<file path="config.mk">
export PLATFORM = ihp-sg13g2
export DESIGN_NAME = zigzag_reorder_buf
export DESIGN_NICKNAME = d
export VERILOG_FILES = /design/src/rtl/zigzag_pkg.sv /design/src/rtl/zz_bank_ram.sv /design/src/rtl/zigzag_reorder_buf.sv
export SDC_FILE = /design/constraint.sdc
export NUM_CORES = 2
export LEC_CHECK = 0
export BUFFER_PORTS_ARGS = -buffer_cell sg13g2_buf_2
export CAP_MARGIN = 20
export CORE_MARGIN = 20
export CORE_UTILIZATION = 25
export CTS_CLUSTER_DIAMETER = 100
export DETAILED_ROUTE_END_ITERATION = 8
export HOLD_SLACK_MARGIN = 0.03
export PLACE_DENSITY_LB_ADDON = 0.2
export SKIP_CTS_REPAIR_TIMING = 1
export SLEW_MARGIN = 10
export SYNTH_ARGS = -nofsm -noshare
export SYNTH_HDL_FRONTEND = slang
export SYNTH_SLANG_ARGS = --single-unit
</file>
<file path="constraint.sdc">
create_clock -name clk -period 5.84 [get_ports clk]
set_input_delay 0.292 -clock clk [delete_from_list [all_inputs] [get_ports clk]]
set_output_delay 0.292 -clock clk [all_outputs]
set_load 0.05 [all_outputs]
</file>
<file path="src/rtl/zigzag_pkg.sv">
// zigzag_pkg
// Shared definitions for the zigzag reorder buffer: block size, coefficient
// type, read-side FSM state encoding and the JPEG zigzag scan table that maps
// a zigzag index k to the raster (row-major) address inside an 8x8 block.
package zigzag_pkg;

    localparam int COEF_W = 12;
    localparam int BLK    = 64;

    typedef logic signed [COEF_W-1:0] coef_t;

    typedef enum logic {
        RD_IDLE,
        RD_STREAM
    } rd_state_t;

    // ZZ[k] = raster address of the k-th coefficient in zigzag scan order
    localparam logic [5:0] ZZ [64] = '{
        6'd0,  6'd1,  6'd8,  6'd16, 6'd9,  6'd2,  6'd3,  6'd10,
        6'd17, 6'd24, 6'd32, 6'd25, 6'd18, 6'd11, 6'd4,  6'd5,
        6'd12, 6'd19, 6'd26, 6'd33, 6'd40, 6'd48, 6'd41, 6'd34,
        6'd27, 6'd20, 6'd13, 6'd6,  6'd7,  6'd14, 6'd21, 6'd28,
        6'd35, 6'd42, 6'd49, 6'd56, 6'd57, 6'd50, 6'd43, 6'd36,
        6'd29, 6'd22, 6'd15, 6'd23, 6'd30, 6'd37, 6'd44, 6'd51,
        6'd58, 6'd59, 6'd52, 6'd45, 6'd38, 6'd31, 6'd39, 6'd46,
        6'd53, 6'd60, 6'd61, 6'd54, 6'd47, 6'd55, 6'd62, 6'd63
    };

    function automatic logic [5:0] zz_addr(input logic [5:0] k);
        return ZZ[k];
    endfunction

endpackage

</file>
<file path="src/rtl/zz_bank_ram.sv">
// zz_bank_ram
// One 64-entry coefficient bank: single synchronous write port, single
// asynchronous read port. Contents are not reset; validity is tracked by the
// owner through its bank-full flags.
//   clk    - system clock
//   we     - write enable
//   waddr  - raster write address
//   wdata  - coefficient to store
//   raddr  - read address (combinational read)
//   rdata  - coefficient at raddr
module zz_bank_ram #(
    parameter int DW = 12
) (
    input  logic          clk,
    input  logic          we,
    input  logic [5:0]    waddr,
    input  logic [DW-1:0] wdata,
    input  logic [5:0]    raddr,
    output logic [DW-1:0] rdata
);

    logic [DW-1:0] mem [64];

    always_ff @(posedge clk) begin
        if (we) begin
            mem[waddr] <= wdata;
        end
    end

    assign rdata = mem[raddr];

endmodule

</file>
<file path="src/rtl/zigzag_reorder_buf.sv">
// zigzag_reorder_buf
// Ping-pong reorder buffer between the DCT and the quantiser. Raster-order
// coefficients are written into one 64-entry bank while the other bank is
// read out in JPEG zigzag order through a registered output stage.
//   clk, rst    - clock, asynchronous active-high reset
//   din         - coefficient in raster order
//   din_valid   - din valid this cycle
//   din_ready   - buffer can accept din (current write bank not full)
//   din_sob     - start-of-block marker for raster coefficient 0
//   dout        - coefficient in zigzag order
//   dout_valid  - dout holds a valid coefficient
//   dout_ready  - downstream accepts dout
//   dout_last   - dout is zigzag index 63 of its block
//   sob_err     - one-cycle pulse on a start-of-block protocol mismatch
module zigzag_reorder_buf #(
    parameter int DW  = 12,
    parameter int BLK = 64
) (
    input  logic          clk,
    input  logic          rst,
    input  logic [DW-1:0] din,
    input  logic          din_valid,
    output logic          din_ready,
    input  logic          din_sob,
    output logic [DW-1:0] dout,
    output logic          dout_valid,
    input  logic          dout_ready,
    output logic          dout_last,
    output logic          sob_err
);

    import zigzag_pkg::*;

    localparam logic [5:0] LAST_IDX = 6'(BLK - 1);

    logic [5:0]    wr_cnt;
    logic [5:0]    rd_cnt;
    logic          wr_bank;
    logic          rd_bank;
    logic [1:0]    full;
    logic [1:0]    full_nxt;
    rd_state_t     state;
    rd_state_t     state_nxt;

    logic          wr_fire;
    logic          wr_done;
    logic          can_load;
    logic          load;
    logic          rd_done;
    logic [5:0]    rd_addr;
    logic [DW-1:0] rdata0;
    logic [DW-1:0] rdata1;
    logic [DW-1:0] rd_data;

    assign din_ready = !full[wr_bank];
    assign wr_fire   = din_valid && din_ready;
    assign wr_done   = wr_fire && (wr_cnt == LAST_IDX);
    assign can_load  = !dout_valid || dout_ready;
    assign rd_done   = load && (rd_cnt == LAST_IDX);
    assign rd_addr   = zz_addr(rd_cnt);
    assign rd_data   = rd_bank ? rdata1 : rdata0;

    zz_bank_ram #(.DW(DW)) u_bank0 (
        .clk   (clk),
        .we    (wr_fire && !wr_bank),
        .waddr (wr_cnt),
        .wdata (din),
        .raddr (rd_addr),
        .rdata (rdata0)
    );

    zz_bank_ram #(.DW(DW)) u_bank1 (
        .clk   (clk),
        .we    (wr_fire && wr_bank),
        .waddr (wr_cnt),
        .wdata (din),
        .raddr (rd_addr),
        .rdata (rdata1)
    );

    // Write side. A mismatched start-of-block marker is only flagged; the
    // coefficient is still stored at the current count (no resync).
    always_ff @(posedge clk or posedge rst) begin
        if (rst) begin
            wr_cnt  <= '0;
            wr_bank <= 1'b0;
            sob_err <= 1'b0;
        end else begin
            sob_err <= wr_fire && (din_sob != (wr_cnt == 6'd0));
            if (wr_fire) begin
                wr_cnt <= wr_cnt + 6'd1;
            end
            if (wr_done) begin
                wr_bank <= !wr_bank;
            end
        end
    end

    // Set and clear never target the same bank in one cycle: a write can
    // only complete into a non-full bank, a read only finishes a full one.
    always_comb begin
        full_nxt = full;
        if (wr_done) begin
            full_nxt[wr_bank] = 1'b1;
        end
        if (rd_done) begin
            full_nxt[rd_bank] = 1'b0;
        end
    end

    always_ff @(posedge clk or posedge rst) begin
        if (rst) begin
            full <= '0;
        end else begin
            full <= full_nxt;
        end
    end

    // Read FSM. IDLE loads the first coefficient in the same cycle it sees a
    // full bank, giving one cycle from the final write to valid output. At
    // the end of a block it stays in STREAM if the other bank is waiting.
    always_comb begin
        state_nxt = state;
        load      = 1'b0;
        case (state)
            RD_IDLE: begin
                if (full[rd_bank]) begin
                    state_nxt = RD_STREAM;
                    load      = can_load;
                end
            end
            RD_STREAM: begin
                if (full[rd_bank] && can_load) begin
                    load = 1'b1;
                    if (rd_cnt == LAST_IDX) begin
                        state_nxt = full[!rd_bank] ? RD_STREAM : RD_IDLE;
                    end
                end
            end
            default: begin
                state_nxt = RD_IDLE;
            end
        endcase
    end

    // Output register holds its contents while stalled; valid drops only when
    // a transfer completes without a replacement load.
    always_ff @(posedge clk or posedge rst) begin
        if (rst) begin
            state      <= RD_IDLE;
            rd_cnt     <= '0;
            rd_bank    <= 1'b0;
            dout       <= '0;
            dout_valid <= 1'b0;
            dout_last  <= 1'b0;
        end else begin
            state <= state_nxt;
            if (load) begin
                dout       <= rd_data;
                dout_valid <= 1'b1;
                dout_last  <= (rd_cnt == LAST_IDX);
                rd_cnt     <= rd_cnt + 6'd1;
                if (rd_cnt == LAST_IDX) begin
                    rd_bank <= !rd_bank;
                end
            end else if (dout_ready) begin
                dout_valid <= 1'b0;
                dout_last  <= 1'b0;
            end
        end
    end

endmodule

</file>
==> metrics.md <==
| Metric | Value |
|---|---|
| Status | complete, but fails checks |
| Failing checks | fanout limit |
| CTS sink count | 1567 |
| Detail Route Antenna Nets | 0 |
| Actual slew at the worst max-slew pin | 1.48 ns |
| Fin Clk Skew | 0.0276 ns |
| Max-Cap Viols | 0 |
| Hold Path Class | reg2reg |
| Ys Warns | 1 |
| Hold Vio Cnt, Final | 0 |
| Combinational power share | 0.276 |
| Via density | 6.31 |
| Root Driver | buf_16 |
| Fill cell count | 35600 |
| Cell repeated most along the worst path | buf_1 |
| Num CTS Buffers | 248 |
| CP startpoint kind | flip-flop |
| Worst Path Max Fanout | 8 |
| Slowest stage cell on the critical path | nand2_1 |
| Sw Share | 0.254 |
| Die Y | 785 um |
| Clock transition at path regs | 0.03 ns |
| Post-route design area | 159000 um^2 |
| Final GP Congestion | 0.506 |
| Register area share after synthesis | 0.553 |
| Placed Cells | 7350 |
| Predominant post-synthesis flop cell | dfrbpq_1 |
| Critical path class | reg2reg |
| Synth cell types | 42 |
| Maximum VDD drop | 5.77 mV |
| CP max stage delay | 0.71 ns |
| Setup violators final | 0 |
| FMAX | 219 MHz |
| Total Routing Usage GR | 0.0740 |
| Drt pass-1 iters | 5 |
| Clock Path Buffers | 4 |
| DR WL Metal4 | 9360 um |
| Fraction of layout cells with a size suffix above 1 | 0.0463 |
| Worst path required time | 6.19 ns |
| Leak Pwr | 25400 nW |
| Setup TNS | 0 ns |
| P per Cell Area | 241 nW/um^2 |
| Final-stage net count | 7631 |
| Number of max-slew violations in the final report | 0 |
| Tap cells | 0 |
| Initial DRC Count | 2227 |
| Starting Density | 0.252 |
| Yosys reg bits | 1567 |
| Area of the core | 552000 um^2 |
| Routed wire per std cell | 47.7 um |
| Int Pwr | 0.0287 W |
| Metal2 wire length | 175000 um |
| # rows | 196 |
| Cell family with most CP delay | compound AO/OA/AOI/OAI gates |
| Die ar. | 616000 um^2 |
| P_sw | 0.00979 W |
| H-tree Lvls | 5 |
| Num ports | 33 |
| Sequential Power Share | 0.466 |
| Unrepaired setup endpoints after global routing | false |
| Post-Synthesis Cells | 5733 |
| Part of the power in the clock network | 0.258 |
| Vias in the first global route | 52800 |
| HPWL Detailed | 278000 um |
| Final WL | 364000 um |
| Final min period | 4.56 ns |
| Post-DP Area | 148000 um^2 |
| Syn Std Cell Area | 139000 um^2 |
| Util after Layout | 0.289 |
| Global-route wire length before repair | 500000 um |
| DRC errors left | 0 |
| Antenna violations before repair | 7 |
| Critical path, cell by cell | buf_1 -> buf_1 -> buf_1 -> buf_1 -> nor2_2 -> nor2b_1 -> a221oi_1 -> nand2_1 -> buf_1 -> buf_1 -> nand2_1 -> nand2_1 -> a221oi_1 -> o21ai_1 -> a21o_1 |
| Metal3 routed WL | 178000 um |
| WP buf/inv | 6 |
| Power consumption | 0.0385 W |
| Final cell count without fillers | 7629 |
| Port-buffer cells | 32 |
| Largest net degree at the start of global routing | 17 |
| Detailed-route via count | 48200 |
| Clk Latency, worst-skew pair | 0.48 ns |
| Crit path capture type | flip-flop |
| Max-fanout violation count | 1 |
| Period Utilization, post-route | 0.782 |
| Die Width | 785 um |
| Crit path DAT | 4.91 ns |
| CTS tree | done |
| Area Overhead vs Synth | 14.9% |
| Syn Area/Cell | 24.2 um^2 |
| Max transition margin | 0.411 |
| Congestion Overflow GR | 0 |
==> through the flow <==
| step | hold slack [ns] | worst slack, ns |
|---|---|---|
| 2_1_floorplan | 0.277 | 3.96 |
| 3_3_place_gp | 0.292 | 1.37 |
| 3_5_place_dp | 0.293 | 1.37 |
| 4_1_cts | -0.199 | 1.41 |
| 5_1_grt | 0.148 | 1.05 |
| 6_report | 0.302 | 1.28 |
==> state kept, by name (all words and copies together) (netlist names) <==
signal,count
dout,12
dout_last,1
dout_valid,1
full,2
rd_bank,1
rd_cnt,6
sob_err,1
u_bank0.mem,768
u_bank1.mem,768
wr_bank,1
wr_cnt,6
==> Yosys cell counts, types with 7 or more instances <==
| master | instances | share of area |
|---|---|---|
| mux2_1 | 1753 | 0.23 |
| and3_1 | 19 | 0.0017 |
| or3_1 | 7 | 0.00064 |
| nor3_1 | 37 | 0.0024 |
| nor4_1 | 15 | 0.0012 |
| nor2b_1 | 25 | 0.0016 |
| nor2_1 | 177 | 0.0093 |
| a21o_1 | 30 | 0.0027 |
| nand4_1 | 38 | 0.0030 |
| mux4_1 | 211 | 0.058 |
| nand2b_1 | 38 | 0.0025 |
| buf_16 | 11 | 0.0036 |
| xnor2_1 | 16 | 0.0017 |
| dfrbpq_1 | 1567 | 0.55 |
| buf_1 | 340 | 0.018 |
| a22oi_1 | 95 | 0.0074 |
| nand3_1 | 185 | 0.012 |
| a21oi_1 | 83 | 0.0054 |
| buf_4 | 47 | 0.0049 |
| a221oi_1 | 88 | 0.0092 |
| and4_1 | 42 | 0.0044 |
| nand2_1 | 369 | 0.019 |
| buf_8 | 131 | 0.022 |
| or2_1 | 26 | 0.0017 |
| inv_1 | 49 | 0.0019 |
| o21ai_1 | 120 | 0.0078 |
| and2_1 | 25 | 0.0016 |
| buf_2 | 145 | 0.0095 |
| nand3b_1 | 11 | 0.0010 |
==> cells by family after synthesis <==
kind of cell	share of synthesized area
buffers and inverters	0.0602
AO/OA/AOI/OAI	0.0331
multiplexers	0.287
flip-flops	0.553
XOR/XNOR	0.00209
other	0.0000523
AND/OR/NAND/NOR	0.0644
==> area by class of cell <==
class / count / area (um^2) / area share
diodes: 2 / 10.9 / 0.0000683
clock buffers: 258 / 11700 / 0.0732
clock inverters: 5 / 38.1 / 0.000239
inverters: 53 / 303 / 0.00190
multi-input cells: 3438 / 53700 / 0.336
flip-flops and latches: 1567 / 76800 / 0.481
tie cells: 1536 / 11100 / 0.0699
repair buffers: 770 / 5880 / 0.0369
==> worst paths after layout <==
path | slack, ns | startpoint | cells past startpoint | to
setup reg to reg | 1.28 | rd_cnt[2] | 15 | dout[6]
max in group asynchronous | 4.50 | rst | 5 | dout[6]
setup / recovery | 1.28 | rd_cnt[2] | 15 | dout[6]
min in group asynchronous | 0.31 | rst | 2 | dout_last
hold / removal | 0.30 | u_bank0.mem[23][3] | 2 | u_bank0.mem[23][3]
hold reg to reg | 0.30 | u_bank0.mem[23][3] | 2 | u_bank0.mem[23][3]
==> tightest hold or removal path: stages (launching register included) <==
cell      delay (ns)
dfrbpq_1        0.17
inv_1           0.03
o21ai_1         0.06
==> cells in the final DEF (no fill, tap or decap), types with 120 or more instances in the layout <==
cell type  instances
tiehi           1536
buf_16           257
o21ai_1          120
nand3_1          185
mux4_1           211
mux2_1          1753
buf_1            689
nor2_1           177
nand2_1          369
dfrbpq_1        1567
==> power by group through the flow <==
stage / Combinational (W) / Sequential [W] / Clock [W]
finish: 0.0106 / 0.0179 / 0.00992
global route: 0.0114 / 0.0181 / 0.0104
CTS: 0.0107 / 0.0180 / 0.00999
detailed placement: 0.0107 / 0.0181 / 0
global placement: 0.0107 / 0.0181 / 0
floorplan: 0.00832 / 0.0178 / 0
==> metal layers <==
metal   share of wire  track usage  vias up
Metal4          0.026      0.00395       66
Metal5         0.0059     0.000928        -
Metal3           0.49        0.133      800
Metal1              -            -    24300
Metal2           0.48        0.160    23000
(Power assumes the default switching activity.)
